**config.mk**
```make
export PLATFORM = ihp-sg13g2
export DESIGN_NAME = board_draw_sequencer
export DESIGN_NICKNAME = d
export VERILOG_FILES = /design/src/rtl/board_draw_sequencer.sv
export SDC_FILE = /design/constraint.sdc
export NUM_CORES = 1
export LEC_CHECK = 0
export BUFFER_PORTS_ARGS = -buffer_cell sg13g2_buf_4
export CAP_MARGIN = 20
export CORE_UTILIZATION = 40
export CTS_CLUSTER_DIAMETER = 120
export DETAILED_ROUTE_END_ITERATION = 8
export GPL_TIMING_DRIVEN = 0
export PLACE_DENSITY = 0.69
export SLEW_MARGIN = 0
export SYNTH_ARGS = -nofsm -noshare
export SYNTH_HDL_FRONTEND = slang
export SYNTH_SLANG_ARGS = --single-unit
```
**constraint.sdc**
```tcl
create_clock -name clock -period 1.6 [get_ports clock]
set_clock_uncertainty 0.1 [all_clocks]
set_input_delay 0.16 -clock clock [delete_from_list [all_inputs] [get_ports clock]]
set_output_delay 0.16 -clock clock [all_outputs]
set_load 0.01 [all_outputs]
```
**src/rtl/board_draw_sequencer.sv**
```systemverilog
// Serialises Othello cell redraws (full board, single cell, cursor moves) into 12x12 plotter commands.
// Optional cursor highlighting is compiled in with `define CURSOR_HIGHLIGHT_EN.
module board_draw_sequencer #(
  parameter int CELL        = 12,
  parameter int X_ORIGIN    = 32,
  parameter int Y_ORIGIN    = 12,
  parameter int DRAW_CYCLES = 150
) (
  input  logic       clock,
  input  logic       resetn,
  input  logic       full_req,
  input  logic       cell_req,
  input  logic [2:0] cell_row,
  input  logic [2:0] cell_col,
  input  logic [2:0] cursor_row,
  input  logic [2:0] cursor_col,
  output logic [5:0] board_addr,
  input  logic [1:0] board_data,
  output logic [7:0] plot_x,
  output logic [6:0] plot_y,
  output logic [1:0] plot_select,
  output logic       plot_enable,
  output logic       req_ready,
  output logic       busy,
  output logic       done
);

  typedef enum logic [2:0] {S_IDLE, S_FETCH, S_LATCH, S_KICK, S_WAIT, S_NEXT} state_t;
  typedef enum logic [1:0] {OP_FULL, OP_CELL, OP_CUR_OLD, OP_CUR_NEW} op_t;

  // The interval is measured from the start pulse, so KICK itself is the first of DRAW_CYCLES.
  localparam int CW = (DRAW_CYCLES > 2) ? $clog2(DRAW_CYCLES) : 1;
  localparam logic [CW-1:0] WAIT_LAST = CW'(DRAW_CYCLES - 2);

  state_t        state_q, state_d;
  op_t           op_q, op_d;
  logic [2:0]    row_q, row_d, col_q, col_d;
  logic [CW-1:0] wait_q, wait_d;
  logic          full_pend_q, full_pend_d;
  logic [7:0]    plot_x_q, plot_x_d;
  logic [6:0]    plot_y_q, plot_y_d;
  logic [1:0]    sel_q, sel_d;
  logic [5:0]    cur_reg_q, cur_reg_d, cur_old_q, cur_old_d, cur_new_q, cur_new_d;
  logic [5:0]    act_new_q, act_new_d;
  logic          cur_pend_q, cur_pend_d;
  logic          cur_moved, go_full, go_cur, go_cell;
  logic [1:0]    empty_sel;

`ifdef CURSOR_HIGHLIGHT_EN
  assign empty_sel = ({row_q, col_q} == cur_reg_q) ? 2'b01 : 2'b00;
`else
  logic unused_cursor;
  assign unused_cursor = ^{cursor_row, cursor_col};
  assign empty_sel     = 2'b00;
`endif

  always_ff @(posedge clock or posedge resetn) begin
    if (resetn) begin
      state_q     <= S_IDLE;
      op_q        <= OP_CELL;
      row_q       <= '0;
      col_q       <= '0;
      wait_q      <= '0;
      full_pend_q <= 1'b0;
      plot_x_q    <= '0;
      plot_y_q    <= '0;
      sel_q       <= '0;
      cur_reg_q   <= '0;
      cur_old_q   <= '0;
      cur_new_q   <= '0;
      act_new_q   <= '0;
      cur_pend_q  <= 1'b0;
    end else begin
      state_q     <= state_d;
      op_q        <= op_d;
      row_q       <= row_d;
      col_q       <= col_d;
      wait_q      <= wait_d;
      full_pend_q <= full_pend_d;
      plot_x_q    <= plot_x_d;
      plot_y_q    <= plot_y_d;
      sel_q       <= sel_d;
      cur_reg_q   <= cur_reg_d;
      cur_old_q   <= cur_old_d;
      cur_new_q   <= cur_new_d;
      act_new_q   <= act_new_d;
      cur_pend_q  <= cur_pend_d;
    end
  end

  always_comb begin
    state_d     = state_q;
    op_d        = op_q;
    row_d       = row_q;
    col_d       = col_q;
    wait_d      = wait_q;
    full_pend_d = full_pend_q | (full_req & (state_q != S_IDLE));
    plot_x_d    = plot_x_q;
    plot_y_d    = plot_y_q;
    sel_d       = sel_q;
    cur_reg_d   = cur_reg_q;
    cur_old_d   = cur_old_q;
    cur_new_d   = cur_new_q;
    act_new_d   = act_new_q;
    cur_pend_d  = cur_pend_q;
    cur_moved   = 1'b0;
    go_full     = 1'b0;
    go_cur      = 1'b0;
    go_cell     = 1'b0;
    plot_enable = 1'b0;
    done        = 1'b0;

`ifdef CURSOR_HIGHLIGHT_EN
    // Repeated moves merge: the first old position survives, the latest new one wins.
    cur_moved = ({cursor_row, cursor_col} != cur_reg_q);
    if (cur_moved) begin
      cur_reg_d  = {cursor_row, cursor_col};
      cur_new_d  = {cursor_row, cursor_col};
      cur_pend_d = 1'b1;
      if (!cur_pend_q) cur_old_d = cur_reg_q;
    end
`endif

    unique case (state_q)
      S_IDLE: begin
        if (full_req)        go_full = 1'b1;
        else if (cur_pend_q) go_cur  = 1'b1;
        else if (cell_req)   go_cell = 1'b1;
      end
      S_FETCH: state_d = S_LATCH;
      S_LATCH: begin
        plot_x_d = 8'(X_ORIGIN + CELL * int'(col_q));
        plot_y_d = 7'(Y_ORIGIN + CELL * int'(row_q));
        if (board_data == 2'd1)      sel_d = 2'b10;
        else if (board_data == 2'd2) sel_d = 2'b11;
        else                         sel_d = empty_sel;
        state_d = S_KICK;
      end
      S_KICK: begin
        plot_enable = 1'b1;
        wait_d      = '0;
        state_d     = S_WAIT;
      end
      S_WAIT: begin
        if (wait_q == WAIT_LAST) begin
          wait_d  = '0;
          state_d = S_NEXT;
        end else begin
          wait_d = wait_q + 1'b1;
        end
      end
      S_NEXT: begin
        if (op_q == OP_FULL && {row_q, col_q} != 6'h3f) begin
          {row_d, col_d} = {row_q, col_q} + 6'd1;
          state_d        = S_FETCH;
        end else if (op_q == OP_CUR_OLD) begin
          {row_d, col_d} = act_new_q;
          op_d           = OP_CUR_NEW;
          state_d        = S_FETCH;
        end else if (full_pend_q || full_req) begin
          go_full = 1'b1;
        end else if (cur_pend_q) begin
          go_cur = 1'b1;
        end else begin
          done    = 1'b1;
          state_d = S_IDLE;
        end
      end
      default: state_d = S_IDLE;
    endcase

    if (go_full) begin
      op_d        = OP_FULL;
      row_d       = '0;
      col_d       = '0;
      full_pend_d = 1'b0;
      state_d     = S_FETCH;
    end
    if (go_cur) begin
      // A move seen in this same cycle starts a fresh pair behind the one being launched.
      op_d           = OP_CUR_OLD;
      {row_d, col_d} = cur_old_q;
      act_new_d      = cur_new_q;
      cur_pend_d     = cur_moved;
      if (cur_moved) cur_old_d = cur_reg_q;
      state_d        = S_FETCH;
    end
    if (go_cell) begin
      op_d    = OP_CELL;
      row_d   = cell_row;
      col_d   = cell_col;
      state_d = S_FETCH;
    end
    // A running or queued full pass repaints every cell, so the cursor pair is redundant.
    if (full_pend_d || (op_d == OP_FULL && state_d != S_IDLE)) cur_pend_d = 1'b0;
  end

  assign board_addr  = {row_q, col_q};
  assign plot_x      = plot_x_q;
  assign plot_y      = plot_y_q;
  assign plot_select = sel_q;
  assign busy        = (state_q != S_IDLE);
  assign req_ready   = (state_q == S_IDLE) && !full_pend_q && !cur_pend_q;

endmodule

```
==> impl_metrics.py, run 1 <==
metrics = {
    "finish": {
        "sequential_cell_area_sq_um": 1571,
        "drive_above_1_share_pct": 21.61,
        "syn_to_final_growth_pct": 26.69,
        "design.final.nets": 293,
        "final-instance-count-excl-fill": 273,
        "antenna_cells": 0,
        "multi_input_area_sq_um": 1401,
        "fillers": 467,
    },
    "clock_network": {
        "htreeDepth": 3,
        "clockBufferDepth": 2,
        "cts_tree": "done",
        "insertion_delay_ns": 0.22,
        "cts_root_buf": "buf_4",
        "clkTransAtPathRegs_ns": 0.04,
        "cts_inserted_buffers": 9,
        "cts_sinks": 32,
    },
    "floorplan": {
        "nWellTaps": 0,
        "row_count": 23,
        "die_area_sq_um": 15440,
        "start_util_pct": 41.29,
        "die_y_um": 124.3,
        "core-area_sq_um": 7720,
        "ios": 45,
        "die_w_um": 124.3,
    },
    "sta": {
        "setup_slack_ns": 0.1016,
        "period_needed_ns": 1.498,
        "fmax_mhz": 667.4,
        "holdWs_ns": 0.03181,
        "period_share_pct": 93.65,
        "hold_viol": 0,
        "relSlewSlack_pct": 87.31,
        "drv_fanout": 0,
        "rsz0062_at_grt": "false",
        "setup_viol": 0,
        "worst_pin_slew_ns": 0.3182,
        "maxSlewViolCount": 0,
    },
    "job": {
        "maxCapViolCount": 0,
    },
    "drt": {
        "via_per_inst": 5.938,
        "vias": 1621,
        "dr_wl_metal3_um": 2887,
        "drt_iter0_markers": 125,
        "wl_metal4_um": 106,
        "wirelength_um": 6197,
        "firstDrtPassIters": 4,
        "final_antenna_net_count": 0,
        "highest_layer": "Metal4",
        "metal2_length_um": 3203,
        "drc": 0,
        "routedWlPerCell_um": 22.70,
    },
    "global_route": {
        "grt_pass1_vias": 1672,
        "antenna_found_initial": 0,
        "grt_pass1_wl_um": 10120,
        "overflow": 0,
        "grt_usage_pct": 5.794,
        "grt_max_degree": 9,
    },
    "yosys": {
        "synth_area_sq_um": 3188,
        "synthCells": 205,
        "ys_ff_latch": 32,
        "synth_flop_cell": "dfrbpq_1",
        "syn_avg_cell_area_sq_um": 15.55,
        "synth_warnings": 1,
        "synth.distinct_cells": 29,
        "yosysSeqAreaShare_pct": 49.18,
    },
    "setup_path": {
        "r2r_slack_ns": 0.10,
        "timing.rr.start": "row_q[0]$_DFFE_PP0P_",
        "timing.rr.end": "row_q[2]$_DFFE_PP0P_",
        "end_kind": "flip-flop",
        "crit_path_start_kind": "flip-flop",
        "path_class": "flip-flop to flip-flop",
        "worstPathArrival_ns": 1.50,
        "cp_max_fo": 8,
        "reg2reg_depth": 10,
        "cp.required_ns": 1.61,
    },
    "place": {
        "hpwl_um": 4665,
        "io_buffers": 33,
        "dp_worst_setup_slack_ns": -0.3325,
        "place_inst": 257,
        "gp_congestion": 0.4941,
    },
    "status": {
        "status": "complete, no violations",
    },
    "power_and_ir_drop": {
        "vdd_drop_max_v": 0.006650,
        "finalPower_uw": 3386,
        "powerDensity_nw_per_um2": 838.3,
        "leakage_uw": 0.2500,
    },
    "min_path": {
        "min_to": "full_pend_q$_DFF_PP0_",
        "whs_path_depth": 2,
        "hold_start": "full_req",
        "hold_path_class": "input port to flip-flop",
    },
}
## flip-flops by register name, summed over array words and instances (netlist names)
name and count:
wait_q 8, plot_x 5, plot_y 5, col_q 3, row_q 3, state_q 3, op_q 2, plot_select 2
full_pend_q 1
## cells in the final DEF (no fill, tap or decap), drive strengths merged, types with 4 or more instances in the layout
cell,instances
buf,79
dfrbpq,32
o21ai,31
nand2,23
nor2,17
inv,11
a21oi,9
and2,7
a22oi,7
nor2b,6
a21o,6
nor3,6
nand2b,5
xnor2,5
nand3,5
tielo,5
nand4,4
## layer usage
layer | vias up | global-route usage [%]
Metal2 | 731 | 14.33
Metal4 | 0 | 0
Metal1 | 864 | -
Metal5 | - | 0
Metal3 | 26 | 9.446
## cell families after synthesis
logic type                count (synthesis)  synth area share (%)
AOI/OAI and AO/OA                        56                 17.52
and+or+nand+nor                          84                 23.34
other                                     1                0.2277
muxes                                     1                0.5692
xor gates and xnor gates                  5                 2.277
buffers and inverters                    26                 6.887
DFF                                      32                 49.18
## per-stage QoR
step,setup TNS [ns],utilization (%),cell area [sq um]
after floorplan,0,-,3217
after global placement,0,47.87,3696
after detailed placement,-1.523,49.28,3805
after CTS,0,52.10,4023
after global routing,0,52.31,4039
final,0,52.31,4039
## cell usage after synthesis (3+ instances only)
| cell type | number | area [sq um] |
|---|---|---|
| nand2b_1 | 5 | 45.36 |
| nand3_1 | 5 | 45.36 |
| buf_1 | 11 | 79.83 |
| nor4_1 | 3 | 32.66 |
| nor2b_1 | 6 | 54.43 |
| a21o_1 | 6 | 76.20 |
| o21ai_1 | 31 | 281.2 |
| nor3_1 | 4 | 36.29 |
| a221oi_1 | 3 | 43.55 |
| nor2_1 | 17 | 123.4 |
| xnor2_1 | 5 | 72.58 |
| dfrbpq_1 | 32 | 1568 |
| buf_8 | 3 | 70.76 |
| and2_1 | 7 | 63.50 |
| a21oi_1 | 9 | 81.65 |
| a22oi_1 | 7 | 75.94 |
| nand4_1 | 4 | 43.55 |
| inv_1 | 11 | 59.88 |
| nand2_1 | 22 | 159.7 |
## timing repair
item                                   CTS  global route
resized for setup                        9            10
pin swaps                                6             5
hold buffers                             0             0
setup endpoints to repair                7             9
setup buffers                            9             2
endpoints found under the hold margin    0             0
## report_power, final
part | internal [uW] | total, uW | switching [uW]
combinational | 691 | 1350 | 656
clock | 205 | 396 | 191
sequential | 1490 | 1640 | 151
## worst max-delay path, stage by stage (launching register included)
cell,delay [ns]
dfrbpq_2,0.21
buf_8,0.09
nand4_1,0.11
buf_2,0.11
or2_1,0.10
a221oi_1,0.19
nor3_2,0.11
buf_8,0.10
buf_8,0.08
o21ai_1,0.11
o21ai_1,0.07
## cell type report
cell class / instances / area share [%]
Sequential cell: 32 / 38.90
Timing Repair Buffer: 57 / 17.92
Multi-Input combinational cell: 146 / 34.68
Clock buffer: 9 / 3.235
Tie cell: 5 / 0.8985
Inverter: 11 / 1.482
Buffer: 13 / 2.875
## how the worst max path moves through the flow
stage,start,endpoint,slack [ns]
3_5_place_dp,row_q[0]$_DFFE_PP0P_,row_q[2]$_DFFE_PP0P_,-0.33
5_1_grt,state_q[2]$_DFFE_PP0P_,row_q[2]$_DFFE_PP0P_,0.006
4_1_cts,row_q[0]$_DFFE_PP0P_,row_q[2]$_DFFE_PP0P_,0.02
2_1_floorplan,col_q[2]$_DFFE_PP0P_,row_q[0]$_DFFE_PP0P_,0.19
3_3_place_gp,col_q[1]$_DFFE_PP0P_,row_q[0]$_DFFE_PP0P_,0.02
6_report,row_q[0]$_DFFE_PP0P_,row_q[2]$_DFFE_PP0P_,0.10
(Power assumes the default switching activity.)
==> inputs of run 2 (changes only) <==
--- a/config.mk
+++ b/config.mk
@@ -12,6 +12,7 @@
 export DETAILED_ROUTE_END_ITERATION = 8
 export GPL_TIMING_DRIVEN = 0
 export PLACE_DENSITY = 0.69
+export RECOVER_POWER = 50
 export SLEW_MARGIN = 0
 export SYNTH_ARGS = -nofsm -noshare
 export SYNTH_HDL_FRONTEND = slang
==> impl_metrics.py, run 2 (same netlist as run 1, synthesis figures left out) <==
metrics = {
    "clock_network": {
        "htreeDepth": 3,
        "cts_sinks": 32,
        "clockBufferDepth": 2,
        "cts_inserted_buffers": 9,
        "cts_root_buf": "buf_4",
        "clkTransAtPathRegs_ns": 0.04,
        "cts_tree": "done",
        "insertion_delay_ns": 0.22,
    },
    "setup_path": {
        "slowest_delay_ns": 0.21,
        "critPathTopFamily": "compound AO/OA/AOI/OAI gates",
        "crit_path_frequent_cell": "buf_8",
        "cp_slowest_cell": "dfrbpq_2",
        "crit_path_start_kind": "flip-flop",
        "cp.required_ns": 1.60,
        "cp_max_fo": 8,
        "end_kind": "flip-flop",
        "path_buf_inv": 4,
        "worstPathCellList": "buf_8, nand4_1, buf_2, or2_1, a221oi_1, nor3_2, buf_8, buf_8, o21ai_1, o21ai_1",
        "worstPathArrival_ns": 1.51,
        "path_class": "flip-flop to flip-flop",
    },
    "sta": {
        "worst_pin_slew_ns": 0.3042,
        "period_needed_ns": 1.504,
        "fmax_mhz": 665.1,
        "maxSlewViolCount": 0,
        "relSlewSlack_pct": 87.87,
        "rsz0062_at_grt": "false",
        "hold_viol": 0,
        "setup_viol": 0,
        "setup_tns_ns": 0,
        "drv_fanout": 0,
        "period_share_pct": 93.97,
    },
    "floorplan": {
        "die_w_um": 124.3,
        "row_count": 23,
        "die_area_sq_um": 15440,
        "die_y_um": 124.3,
        "core-area_sq_um": 7720,
        "ios": 45,
        "nWellTaps": 0,
        "start_util_pct": 41.29,
    },
    "drt": {
        "drt_iter0_markers": 140,
        "vias": 1612,
        "via_per_inst": 5.905,
        "routedWlPerCell_um": 22.54,
        "wirelength_um": 6153,
        "drc": 0,
        "firstDrtPassIters": 4,
        "final_antenna_net_count": 0,
    },
    "place": {
        "dpl-instance-area_sq_um": 3805,
        "gp_congestion": 0.4941,
        "hpwl_um": 4665,
        "io_buffers": 33,
    },
    "min_path": {
        "hold_path_class": "input port to flip-flop",
    },
    "global_route": {
        "grt_pass1_wl_um": 10120,
        "grt_pass1_vias": 1672,
        "overflow": 0,
        "antenna_found_initial": 0,
        "grt_usage_pct": 5.794,
        "grt_max_degree": 9,
    },
    "power_and_ir_drop": {
        "powerDensity_nw_per_um2": 829.5,
        "vdd_drop_max_v": 0.006543,
        "leakage_uw": 0.2492,
    },
    "job": {
        "maxCapViolCount": 0,
    },
    "finish": {
        "top_register": "wait_q",
        "multi_input_area_sq_um": 1401,
        "sequential_cell_area_sq_um": 1571,
        "drive_above_1_share_pct": 16.12,
        "mostFrequentLayoutCells": "buf_1 (31), o21ai_1 (31), dfrbpq_1 (30)",
        "syn_to_final_growth_pct": 25.56,
        "final_area_sq_um": 4003,
        "largest_register_ffs": 8,
        "fillers": 471,
        "design.final.nets": 293,
        "antenna_cells": 0,
    },
    "status": {
        "status": "complete, no violations",
    },
}
[run 2: changes by cell type in the layout (fill, tap and decap cells not counted), sizes merged]
cell | previous run | this run
dlygate4sd2 | 0 | 10
buf | 79 | 69
[run 2: what timing repair did]
| item | in CTS | in global routing |
|---|---|---|
| hold endpoints to repair | 0 | 0 |
| setup buffers | 9 | 2 |
| resized for setup | 9 | 10 |
| endpoints found under the setup margin | 7 | 9 |
| pin swaps | 6 | 5 |
| hold buffers | 0 | 0 |
[run 2: layout make-up]
type,instances,area share [%]
multi-input combinational,146,35.00
clock buffer,9,3.264
buffer,13,2.901
tie,5,0.9066
inverter,11,1.496
sequential,32,39.26
timing repair buffer,57,17.18
[run 2: routing by layer]
| metal | share of wire [%] | up-vias | wire (um) | GRT usage, % |
|---|---|---|---|---|
| Metal3 | 46 | 20 | 2861 | 9.446 |
| Metal4 | 1.3 | 0 | 83 | 0 |
| Metal2 | 52 | 729 | 3208 | 14.33 |
| Metal5 | 0 | - | 0 | 0 |
| Metal1 | - | 863 | - | - |
[run 2: through the flow]
stage                     power [uW]  instances  setup WS (ns)  hold WS [ns]  util (%)
final                           3320        273        0.09649       0.03222     51.84
after global routing            3534        273       0.005586       0.01875     51.84
after CTS                       3372        274        0.02281       0.02625     52.10
after detailed placement        2914        257        -0.3325        0.1788     49.28
after global placement          2842        242        0.02435        0.1741     47.87
after floorplan                 2376        209         0.1900        0.1426         -
[run 2: final timing paths]
path / cells after the start / endpoint / slack [ns] / start
max: 10 / row_q[2]$_DFFE_PP0P_ / 0.1 / row_q[0]$_DFFE_PP0P_
min: 3 / plot_select[0]$_DFFE_PP0P_ / 0.03 / board_data[1]
max reg2reg: 10 / row_q[2]$_DFFE_PP0P_ / 0.1 / row_q[0]$_DFFE_PP0P_
min reg2reg: 2 / plot_x[3]$_DFFE_PP0P_ / 0.18 / plot_x[3]$_DFFE_PP0P_
max in group asynchronous: 4 / col_q[2]$_DFFE_PP0P_ / 0.66 / resetn
min in group asynchronous: 3 / wait_q[7]$_DFFE_PP0P_ / 0.35 / resetn
[run 2: worst min-delay path, stage by stage]
cell and delay (ns):
buf_4 0.06, nand2b_1 0.04, o21ai_1 0.05
[run 2: power breakdown]
part / switching [uW] / internal [uW]
sequential: 139 / 1490
combinational: 656 / 643
clock: 187 / 205
